<file path="src/rtl/dmem_arbiter.sv">
// ---------------------------------------------------------------------------
// dmem_arbiter
//   Two-port arbiter in front of a single data memory with a combinational
//   read port. The core port and the debug/loader port compete for the
//   memory; grants are combinational from the registered arbitration state
//   and the current requests. Under contention the current owner keeps the
//   memory for up to MAX_BURST consecutive grants. After that the other
//   port gets it. From idle, contention is resolved round-robin.
//   Read data is captured at the grant edge and returned one cycle later.
//
// Ports
//   clk                  : clock, all state updates on rising edge
//   rst                  : asynchronous reset, active low
//   core_req/we/mode     : core request, write enable, byte/word mode
//   core_addr/wdata      : core address and write data
//   dbg_req/we/mode      : debug port request, write enable, byte/word mode
//   dbg_addr/wdata       : debug address and write data
//   core_gnt/dbg_gnt     : access taken this cycle
//   core_rvalid/rdata    : registered read return to the core
//   dbg_rvalid/rdata     : registered read return to the debug port
//   core_stall           : core is requesting but not granted (PC hold)
//   mem_addr/wdata/we/mode : memory-side command
//   mem_rdata            : memory read data (combinational)
// ---------------------------------------------------------------------------
module dmem_arbiter #(
  parameter int DATA_WIDTH = 32,
  parameter int ADDR_WIDTH = 32,
  parameter int MAX_BURST  = 4
) (
  input  logic                  clk,
  input  logic                  rst,
  input  logic                  core_req,
  input  logic                  core_we,
  input  logic                  core_mode,
  input  logic [ADDR_WIDTH-1:0] core_addr,
  input  logic [DATA_WIDTH-1:0] core_wdata,
  input  logic                  dbg_req,
  input  logic                  dbg_we,
  input  logic                  dbg_mode,
  input  logic [ADDR_WIDTH-1:0] dbg_addr,
  input  logic [DATA_WIDTH-1:0] dbg_wdata,
  output logic                  core_gnt,
  output logic                  dbg_gnt,
  output logic                  core_rvalid,
  output logic [DATA_WIDTH-1:0] core_rdata,
  output logic                  dbg_rvalid,
  output logic [DATA_WIDTH-1:0] dbg_rdata,
  output logic                  core_stall,
  output logic [ADDR_WIDTH-1:0] mem_addr,
  output logic [DATA_WIDTH-1:0] mem_wdata,
  output logic                  mem_we,
  output logic                  mem_mode,
  input  logic [DATA_WIDTH-1:0] mem_rdata
);

  typedef enum logic [1:0] {
    OWN_IDLE = 2'd0,
    OWN_CORE = 2'd1,
    OWN_DBG  = 2'd2
  } owner_t;

  // Encoding of the last-granted flag
  localparam logic LAST_CORE = 1'b0;
  localparam logic LAST_DBG  = 1'b1;

  localparam logic [3:0] BURST_LIMIT = 4'(MAX_BURST);

  owner_t                owner_reg, owner_next;
  logic [3:0]            cnt_reg, cnt_next;
  logic                  last_reg, last_next;
  logic                  core_rvalid_reg, core_rvalid_next;
  logic                  dbg_rvalid_reg, dbg_rvalid_next;
  logic [DATA_WIDTH-1:0] core_rdata_reg, core_rdata_next;
  logic [DATA_WIDTH-1:0] dbg_rdata_reg, dbg_rdata_next;
  logic [3:0]            cnt_inc;

  // Grant decision: purely combinational from registered state + requests
  always_comb begin
    core_gnt = 1'b0;
    dbg_gnt  = 1'b0;
    if (core_req && !dbg_req) begin
      core_gnt = 1'b1;
    end else if (dbg_req && !core_req) begin
      dbg_gnt = 1'b1;
    end else if (core_req && dbg_req) begin
      unique case (owner_reg)
        OWN_CORE: begin
          if (cnt_reg < BURST_LIMIT) core_gnt = 1'b1;
          else                       dbg_gnt  = 1'b1;
        end
        OWN_DBG: begin
          if (cnt_reg < BURST_LIMIT) dbg_gnt  = 1'b1;
          else                       core_gnt = 1'b1;
        end
        default: begin
          // Round-robin from idle: favour whoever did not go last
          if (last_reg == LAST_DBG) core_gnt = 1'b1;
          else                      dbg_gnt  = 1'b1;
        end
      endcase
    end
  end

  assign core_stall = core_req & ~core_gnt;

  // Memory mux defaults to the core side when nobody is granted
  assign mem_addr  = dbg_gnt ? dbg_addr  : core_addr;
  assign mem_wdata = dbg_gnt ? dbg_wdata : core_wdata;
  assign mem_mode  = dbg_gnt ? dbg_mode  : core_mode;
  // Grants remain live during reset, so the write strobe is gated by rst
  assign mem_we    = rst & ((core_gnt & core_we) | (dbg_gnt & dbg_we));

  assign cnt_inc = (cnt_reg == 4'hF) ? 4'hF : cnt_reg + 4'd1;

  // Next-state logic
  always_comb begin
    owner_next       = OWN_IDLE;
    cnt_next         = 4'd0;
    last_next        = last_reg;
    core_rvalid_next = 1'b0;
    dbg_rvalid_next  = 1'b0;
    core_rdata_next  = core_rdata_reg;
    dbg_rdata_next   = dbg_rdata_reg;
    if (core_gnt) begin
      owner_next = OWN_CORE;
      last_next  = LAST_CORE;
      cnt_next   = (owner_reg == OWN_CORE) ? cnt_inc : 4'd1;
      if (!core_we) begin
        core_rvalid_next = 1'b1;
        core_rdata_next  = mem_rdata;
      end
    end else if (dbg_gnt) begin
      owner_next = OWN_DBG;
      last_next  = LAST_DBG;
      cnt_next   = (owner_reg == OWN_DBG) ? cnt_inc : 4'd1;
      if (!dbg_we) begin
        dbg_rvalid_next = 1'b1;
        dbg_rdata_next  = mem_rdata;
      end
    end
  end

  // State register
  always_ff @(posedge clk or negedge rst) begin
    if (!rst) begin
      owner_reg       <= OWN_IDLE;
      cnt_reg         <= 4'd0;
      last_reg        <= LAST_DBG;
      core_rvalid_reg <= 1'b0;
      dbg_rvalid_reg  <= 1'b0;
      core_rdata_reg  <= '0;
      dbg_rdata_reg   <= '0;
    end else begin
      owner_reg       <= owner_next;
      cnt_reg         <= cnt_next;
      last_reg        <= last_next;
      core_rvalid_reg <= core_rvalid_next;
      dbg_rvalid_reg  <= dbg_rvalid_next;
      core_rdata_reg  <= core_rdata_next;
      dbg_rdata_reg   <= dbg_rdata_next;
    end
  end

  assign core_rvalid = core_rvalid_reg;
  assign dbg_rvalid  = dbg_rvalid_reg;
  assign core_rdata  = core_rdata_reg;
  assign dbg_rdata   = dbg_rdata_reg;

endmodule
</file>
<file path="config.mk">
export PLATFORM = ihp-sg13g2
export DESIGN_NAME = dmem_arbiter
export DESIGN_NICKNAME = d
export VERILOG_FILES = /design/src/rtl/dmem_arbiter.sv
export SDC_FILE = /design/constraint.sdc
export NUM_CORES = 1
export LEC_CHECK = 0
export BUFFER_PORTS_ARGS = -buffer_cell sg13g2_buf_2
export CORE_MARGIN = 30
export CORE_UTILIZATION = 46
export CTS_CLUSTER_SIZE = 6
export DETAILED_ROUTE_END_ITERATION = 8
export PLACE_DENSITY = 0.88
export SYNTH_ARGS = -nofsm -noshare
export SYNTH_HDL_FRONTEND = slang
export SYNTH_SLANG_ARGS = --single-unit
</file>
<file path="constraint.sdc">
create_clock -name clk -period 2.5 [get_ports clk]
set_input_delay 0.5 -clock clk [delete_from_list [all_inputs] [get_ports clk]]
set_output_delay 0.5 -clock clk [all_outputs]
set_load 0.005 [all_outputs]
</file>
Word level (Yosys, flattened, before mapping)
Cells that the tools add are included.

$add $sub $neg: 1. $lt $le $gt $ge: 1. Equal/unequal tests: 3. Multiplexer cells: 29. Bitwise gates (word level): 8. Reductions and logical operators: 8.

Operators by type and width (number): $mux W32 (2); $mux W4 (5); $mux W1 (18); $add A4 B1 Y4 const B (1); $and A1 B1 Y1 (4); $eq A4 B4 Y1 const B (1); $lt A4 B3 Y1 const B (1); $mux W2 (2); $pmux W1 S2 (2); $logic_and A1 B1 Y1 (3); $not A1 Y1 (3); $reduce_and A3 Y1 (1); $eq A2 B1 Y1 const B (1); $eq A2 B2 Y1 const B (1); $logic_not A1 Y1 (2); $reduce_and A2 Y1 (1); $reduce_bool A2 Y1 (1); $or A1 B1 Y1 (1).

Register bits after elaboration: 73. Bits of input ports: 168. Output and inout port bits: 135.

Longest topological paths before layout
Gate-level depths: netlist (run 1).

Word-level depth: 9. Depth in mapped cells: 8. Mapped depth without buffers: 5.

Worst setup path before layout (run 1)
Ideal clock, no wire load.

Path type: input -> output. From: input port core_req. To: output port mem_wdata[10]. Data arrival time: 1.304 ns. Data required time: 2.000 ns. Slack: 0.696 ns. Stages: 7. Cells stage by stage: buf_1 > nand2b_1 > o21ai_1 > a21oi_2 > buf_2 > buf_4 > mux2_1.

Longest elaborated chain between the ends: 5.

Ends and longest elaborated chain: from (decl) (RTL line 32) `input logic core_req,`; $logic_and A1 B1 Y1 or $logic_not A1 Y1 (tied branches) (RTL line 85, 83); $mux W1 or $logic_and A1 B1 Y1 (tied branches) (RTL line 85, 83); $mux W1 (RTL line 83) `end else if (dbg_req && !core_req) begin`; $mux W1 (*) (RTL line 81) `if (core_req && !dbg_req) begin`; $mux W32 (*) (RTL line 108) `assign mem_wdata = dbg_gnt ? dbg_wdata : core_wdata;`; to (decl) (RTL line 50) `output logic [DATA_WIDTH-1:0] mem_wdata,`.

Every way passes the cells marked *; elsewhere a longest branch is shown, timed or not.

Final worst setup path (run 1)
From: register cnt_reg[2]. To: output port mem_addr[24].

Longest elaborated chain between the ends: 7.

Ends and longest elaborated chain: from (decl) (RTL line 69) `logic [3:0] cnt_reg, cnt_next;`; from (signal assigned) (RTL line 155) `cnt_reg <= cnt_next;`; $lt A4 B3 Y1 (*) (RTL line 88, 92); $mux W1, on equally long branches (RTL line 92, 88); $pmux W1 S2 (*) (RTL line 86) `unique case (owner_reg)`; $mux W1 (*) (RTL line 85) `end else if (core_req && dbg_req) begin`; $mux W1 (*) (RTL line 83); $mux W1 (*) (RTL line 81); $mux W32 (*) (RTL line 107) `assign mem_addr = dbg_gnt ? dbg_addr : core_addr;`; to (decl) (RTL line 49) `output logic [ADDR_WIDTH-1:0] mem_addr,`.

Marked as above.

==> impl_metrics.env, run 1 <==
export IMPL_cts_resized_gates=0
export IMPL_most_common_cell_in_the_netlist="sg13g2_mux2_1"
export IMPL_insertedDiodeCount=0
export IMPL_insertion_delay_ns=0.33
export IMPL_tritoncts_clock_tree="built"
export IMPL_timing_critical_path_to_type="output pin"
export IMPL_setup_violations=0
export IMPL_clk_transition_reported_paths_ns=0.03
export IMPL_pre_cts_ws_ns=0.4109
export IMPL_routabilityCongestion=0.7050
export IMPL_buffer_count_from_post_cts_setup_fixing=0
export IMPL_postSynthNetCount=433
export IMPL_rsz_0062_raised_after_global_routing="false"
export IMPL_slew_violations=0
export IMPL_floorplan_core_area_um2=13950
export IMPL_ys_flop_type="sg13g2_dfrbpq_1"
export IMPL_post_route_min_period_ns=2.318
export IMPL_final_critical_path_setup_slack_ns=0.1816
export IMPL_detailedRoute_firstIterationViolations=208
export IMPL_post_synth_top_area_fraction=0.5454
export IMPL_r2r_end="dbg_rdata[20]$_DFFE_PN0P_"
export IMPL_drt_pass1_iter_count=4
export IMPL_nFillCells=642
export IMPL_clock_sinks=73
export IMPL_failing_checks="max-fanout violations"
export IMPL_final_period_utilization=0.9274
export IMPL_synth_area_um2=6557
export IMPL_num_tap_cells=0
export IMPL_antenna_violations_before_repair=0
export IMPL_dieArea_um2=32180
export IMPL_top_level_ports=303
export IMPL_worstHoldStart="dbg_rdata[5]$_DFFE_PN0P_"
export IMPL_start_util=0.4701
export IMPL_drc=0
export IMPL_worst_path_fanout_max=8
export IMPL_drv_max_cap_violation_count=0
export IMPL_cts_htree_levels=4
export IMPL_timing_hold_worst_endpoint="dbg_rdata[5]$_DFFE_PN0P_"
export IMPL_top_signal_layer_used="Metal4"
export IMPL_wl_metal3_um=12060
export IMPL_regToRegSetupSlack_ns=0.78
export IMPL_synth_top_cells_by_area="sg13g2_dfrbpq_1 (55%), sg13g2_mux2_1 (36%), sg13g2_buf_4 (1.3%)"
export IMPL_worst_setup_path_type="reg2out"
export IMPL_max_slew_worst_pin_slew_ns=0.3125
export IMPL_post_synth_num_cell_types=21
export IMPL_row_count=31
export IMPL_tritoncts_num_buffers=17
export IMPL_wl_um=24570
export IMPL_fanout_violations=1
export IMPL_synth_top_cell_by_area="sg13g2_dfrbpq_1"
export IMPL_grt_overflow_total=0
export IMPL_buffer_ports_inserted=302
export IMPL_grt_resource_usage_total=0.1002
export IMPL_cts_root_buffer_cell="sg13g2_buf_4"
export IMPL_timing_rr_start="cnt_reg[2]$_DFF_PN0_"
export IMPL_maxClockFrequency_mhz=431.3
export IMPL_nets=770
export IMPL_hold_path_class="reg2reg"
export IMPL_final_setup_tns_ns=0
export IMPL_p_per_area_nw_per_um2=369.6
export IMPL_routed_via_count=3350
export IMPL_holdBufCountCts=0
export IMPL_report_final_hold_viol_count=0
export IMPL_hpwlAfterDp_um=21930
export IMPL_synth_top_cells_by_count="sg13g2_mux2_1 (130), sg13g2_dfrbpq_1 (73), sg13g2_a21oi_1 (6), sg13g2_buf_4 (6), sg13g2_o21ai_1 (5)"
export IMPL_slew_headroom=0.8754
export IMPL_sum_of_metal4_wire_segment_lengths_after_detailed_routing_um=270
export IMPL_leakage_nw=343.0
export IMPL_status="finished with violations"
export IMPL_grt_start_max_net_pins=17
export IMPL_number_of_global_route_vias_before_repair=3551
export IMPL_synth_sequential_area_ratio=0.5454
export IMPL_ys_seq_elements=73
export IMPL_finalClockSkew_ns=0.006969
export IMPL_ir_worst_vdd_v=0.003904
export IMPL_fp_dieW_um=179.4
export IMPL_layout_drive_gt1_share=0.5371
export IMPL_synth_avg_cell_area_um2=24.74
export IMPL_area_growth_pct=48.75
export IMPL_synthCells=265
export IMPL_clock_tree_buffer_depth=2
export IMPL_worst_r2r_path_depth=6
export IMPL_wirelength_metal2_um=12230
export IMPL_route_antenna_remaining_nets=0
export IMPL_synth_warnings=1
export IMPL_worst_hold_path_num_cells=1
export IMPL_die_h_um=179.4
export IMPL_arrival_ns=1.82
export IMPL_routedWlPerCell_um=40.47
export IMPL_grt_first_pass_wirelength_um=32560
export IMPL_critPathRequiredTime_ns=2.00
export IMPL_avgViaCountPerCell=5.519
export IMPL_crit_path_start_kind="flop"
## cell families after synthesis
| logic type | Yosys count | share of synthesized area |
|---|---|---|
| muxes | 130 | 0.3597 |
| buffers and inverters | 21 | 0.03736 |
| xor gates and xnor gates | 1 | 0.002214 |
| AOI/OAI and AO/OA | 15 | 0.02240 |
| and+or+nand+nor | 25 | 0.03293 |
| DFF | 73 | 0.5454 |
## layout by cell type, fill, tap and decap left out, drive strengths merged
cell / instances
a21oi: 7
nand2: 3
and2: 3
o21ai: 5
buf: 352
xor2: 1
nand4: 1
nand2b: 1
nor3: 4
dfrbpq: 73
nor2: 4
a22oi: 3
nor2b: 3
inv: 11
or2: 2
nand3: 4
mux2: 130
## per-layer routing
metal,vias up,global-route usage
Metal5,-,0
Metal4,0,0
Metal3,77,0.1754
Metal2,1574,0.2307
Metal1,1699,-
## power breakdown
| part | switching [W] | internal (W) |
|---|---|---|
| Combinational | 0.000325 | 0.000497 |
| Clock | 0.000301 | 0.000489 |
| Sequential | 0.0000908 | 0.00190 |
## stage by stage
step | power, W | hold WS, ns | cell area, µm² | util | cells
6_report | 0.003605 | 0.3148 | 9754 | 0.6993 | 607
5_1_grt | 0.003745 | 0.3261 | 9754 | 0.6993 | 607
4_1_cts | 0.003633 | 0.3184 | 9754 | 0.6993 | 607
3_5_place_dp | 0.002837 | 0.3085 | 9324 | 0.6684 | 583
3_3_place_gp | 0.002806 | 0.3075 | 9324 | 0.6684 | 583
2_1_floorplan | 0.002340 | 0.3067 | 6557 | - | 265
## worst max-delay path by stage
stage	end	start	slack, ns	cells after the start
final	mem_addr[24]	cnt_reg[2]$_DFF_PN0_	0.18	7
after CTS	mem_wdata[20]	cnt_reg[2]$_DFF_PN0_	0.18	7
after global routing	mem_addr[27]	cnt_reg[2]$_DFF_PN0_	0.06	7
after detailed placement	mem_addr[24]	core_req	0.41	8
after floorplan	mem_wdata[10]	core_req	0.70	7
after global placement	mem_addr[27]	core_req	0.46	8
## critical path, cell delays in order, from the launching register on
cell             delay (ns)
sg13g2_dfrbpq_1        0.24
sg13g2_or2_1           0.18
sg13g2_mux2_1          0.20
sg13g2_a21oi_2         0.16
sg13g2_buf_2           0.18
sg13g2_buf_1           0.24
sg13g2_mux2_1          0.22
sg13g2_buf_2           0.09
## layout make-up
| type | count | area [µm²] | share of cell area |
|---|---|---|---|
| clock buffers | 17 | 391.9 | 0.04018 |
| clock inverters | 7 | 38.10 | 0.003906 |
| inverters | 4 | 21.77 | 0.002232 |
| multi-input cells | 171 | 2736 | 0.2805 |
| flip-flops and latches | 73 | 3576 | 0.3666 |
| repair buffers | 335 | 2990 | 0.3065 |
Note: power is estimated with default switching activity, not from simulation.
==> run 2: changes to the inputs <==
==> constraint.sdc (replaced) <==
create_clock -name clk -period 2.5 [get_ports clk]
set_input_delay 0.5 -clock clk [delete_from_list [all_inputs] [get_ports clk]]
set_output_delay 0.5 -clock clk [all_outputs]
set_load 0.1 [all_outputs]
==> run 2 against run 1 <==
  * The run still ends with max-fanout violations unresolved
  * Sequential share of layout area is 2.2 points lower
  * Clock skew decreased by 0.0022 ns
  * Sequential cell count unchanged
  * Fmax is 6.0% lower
  * Clock power rose by 0.5%
  * Critical path depth did not move
  * Cell count is 0.33% higher
  * Non-clock buffer count is 2 higher
  * Critical path type unchanged
  * Critical endpoint is now mem_wdata[13]
  * Largest power group is now combinational logic
==> impl_metrics.env, run 2 (same netlist as run 1, synthesis figures left out) <==
export IMPL_status="finished with violations"
export IMPL_failing_checks="max-fanout violations"
export IMPL_switch_pwr_w=0.002019
export IMPL_number_of_global_route_vias_before_repair=3728
export IMPL_slew_violations=0
export IMPL_route_antenna_remaining_nets=0
export IMPL_critical_path_top_delay_family="buffers and inverters"
export IMPL_crit_chain="or2_1 -> mux2_1 -> a21oi_2 -> buf_1 -> buf_2 -> mux2_1 -> buf_2"
export IMPL_finalPower_w=0.005014
export IMPL_most_frequent_cells_in_the_layout="sg13g2_buf_2 (290), sg13g2_mux2_1 (130), sg13g2_dfrbpq_1 (73), sg13g2_buf_1 (29), sg13g2_buf_8 (18)"
export IMPL_placed_cells=585
export IMPL_routabilityCongestion=0.7287
export IMPL_area_growth_pct=58.27
export IMPL_fin_util=0.7440
export IMPL_cts_htree_levels=4
export IMPL_insertedDiodeCount=0
export IMPL_buffer_count_from_post_cts_setup_fixing=0
export IMPL_holdBufCountCts=0
export IMPL_drt_pass1_iter_count=4
export IMPL_leakage_nw=328.3
export IMPL_fp_dieW_um=179.4
export IMPL_fanout_violations=1
export IMPL_layoutNonFillerInstCount=609
export IMPL_cts_resized_gates=0
export IMPL_worst_path_fanout_max=8
export IMPL_arrival_ns=1.97
export IMPL_setup_violations=0
export IMPL_wl_um=26210
export IMPL_finalClockSkew_ns=0.004786
export IMPL_routed_via_count=3379
export IMPL_crit_path_start_kind="flop"
export IMPL_p_int_w=0.002995
export IMPL_grt_start_max_net_pins=17
export IMPL_wirelength_metal2_um=12760
export IMPL_cts_root_buffer_cell="sg13g2_buf_4"
export IMPL_detailedRoute_firstIterationViolations=180
export IMPL_die_h_um=179.4
export IMPL_routedWlPerCell_um=43.03
export IMPL_critPathRequiredTime_ns=2.00
export IMPL_ir_worst_vdd_v=0.01107
export IMPL_p_per_area_nw_per_um2=483.1
export IMPL_clock_sinks=73
export IMPL_wl_metal3_um=12840
export IMPL_clock_tree_buffer_depth=2
export IMPL_timing_critical_path_to_type="output pin"
export IMPL_tritoncts_clock_tree="built"
export IMPL_largest_stage_delay_on_the_critical_path_ns=0.25
export IMPL_slew_headroom=0.8963
export IMPL_nFillCells=570
export IMPL_drv_max_cap_violation_count=0
export IMPL_sum_of_metal4_wire_segment_lengths_after_detailed_routing_um=605
export IMPL_share_of_power_burned_in_registers=0.399
export IMPL_report_final_hold_viol_count=0
export IMPL_power_share_clock=0.159
export IMPL_rsz_0062_raised_after_global_routing="true"
export IMPL_nets=772
export IMPL_row_count=31
export IMPL_worst_path_slowest_cell="sg13g2_dfrbpq_1"
export IMPL_num_tap_cells=0
export IMPL_maxClockFrequency_mhz=405.5
export IMPL_start_util=0.4701
export IMPL_post_route_min_period_ns=2.466
export IMPL_dieArea_um2=32180
export IMPL_switching_share_of_total_power=0.4026
export IMPL_antenna_violations_before_repair=0
export IMPL_cp_buffers_inverters=3
export IMPL_grt_overflow_total=0
export IMPL_hold_path_class="reg2reg"
export IMPL_avgViaCountPerCell=5.548
export IMPL_insertion_delay_ns=0.33
export IMPL_floorplan_core_area_um2=13950
export IMPL_most_common_library_cell_in_the_layout_ignoring_fill_and_taps="sg13g2_buf_2"
export IMPL_final_period_utilization=0.9864
export IMPL_grt_resource_usage_total=0.1067
export IMPL_tritoncts_num_buffers=17
export IMPL_grt_first_pass_wirelength_um=34350
export IMPL_layout_drive_gt1_share=0.5353
export IMPL_top_level_ports=303
export IMPL_worst_setup_path_type="reg2out"
export IMPL_hpwlAfterDp_um=23150
export IMPL_max_slew_worst_pin_slew_ns=0.2601
export IMPL_drc=0
export IMPL_clk_transition_reported_paths_ns=0.03
export IMPL_top_signal_layer_used="Metal5"
export IMPL_buffer_ports_inserted=302
export IMPL_comb_power_share=0.443
## run 2: cell count changes in the layout (fill, tap and decap cells not counted)
| cell | previous run | this run |
|---|---|---|
| sg13g2_buf_2 | 308 | 290 |
| sg13g2_buf_16 | 0 | 16 |
| sg13g2_buf_8 | 16 | 18 |
| sg13g2_buf_1 | 27 | 29 |
## run 2: per-stage QoR
stage	TNS (ns)	area [µm²]	worst slack (ns)	hold slack, ns
2_1_floorplan	0	6557	0.2830	0.3079
3_3_place_gp	0	9948	0.3464	0.3073
3_5_place_dp	0	9948	0.3137	0.3085
4_1_cts	0	10380	0.04871	0.3184
5_1_grt	-0.7438	10380	-0.05437	0.3248
6_report	0	10380	0.03406	0.3164
## run 2: power by group through the flow
stage          registers, W  clock network [W]  logic [W]
3_3_place_gp        0.00200                  0    0.00220
2_1_floorplan       0.00286                  0   0.000762
6_report            0.00200           0.000795    0.00222
4_1_cts             0.00200           0.000806    0.00223
3_5_place_dp        0.00201                  0    0.00223
5_1_grt             0.00202           0.000851    0.00228
## run 2: area by class of cell
| cell class | instances | area [µm²] | share of cell area |
|---|---|---|---|
| Inverter | 4 | 21.77 | 0.002098 |
| Multi-Input combinational cell | 171 | 2736 | 0.2636 |
| Clock inverter | 7 | 38.10 | 0.003671 |
| Clock buffer | 17 | 391.9 | 0.03776 |
| Timing Repair Buffer | 337 | 3614 | 0.3483 |
| Sequential cell | 73 | 3576 | 0.3446 |
## run 2: routing by layer
metal   track usage  vias up
Metal3       0.1861       70
Metal5            0        -
Metal2       0.2434     1612
Metal4     0.003243        2
Metal1            -     1695
## run 2: worst paths after layout
kind | from | endpoint | slack, ns | cells after the start
max in group asynchronous | rst | dbg_rdata[25]$_DFFE_PN0P_ | 1.26 | 5
min reg2reg | core_rdata[19]$_DFFE_PN0P_ | core_rdata[19]$_DFFE_PN0P_ | 0.32 | 1
max reg2reg | cnt_reg[2]$_DFF_PN0_ | dbg_rdata[11]$_DFFE_PN0P_ | 0.76 | 7
max | cnt_reg[2]$_DFF_PN0_ | mem_wdata[13] | 0.03 | 7
min in group asynchronous | rst | core_rdata[9]$_DFFE_PN0P_ | 0.56 | 2
min | core_rdata[19]$_DFFE_PN0P_ | core_rdata[19]$_DFFE_PN0P_ | 0.32 | 1
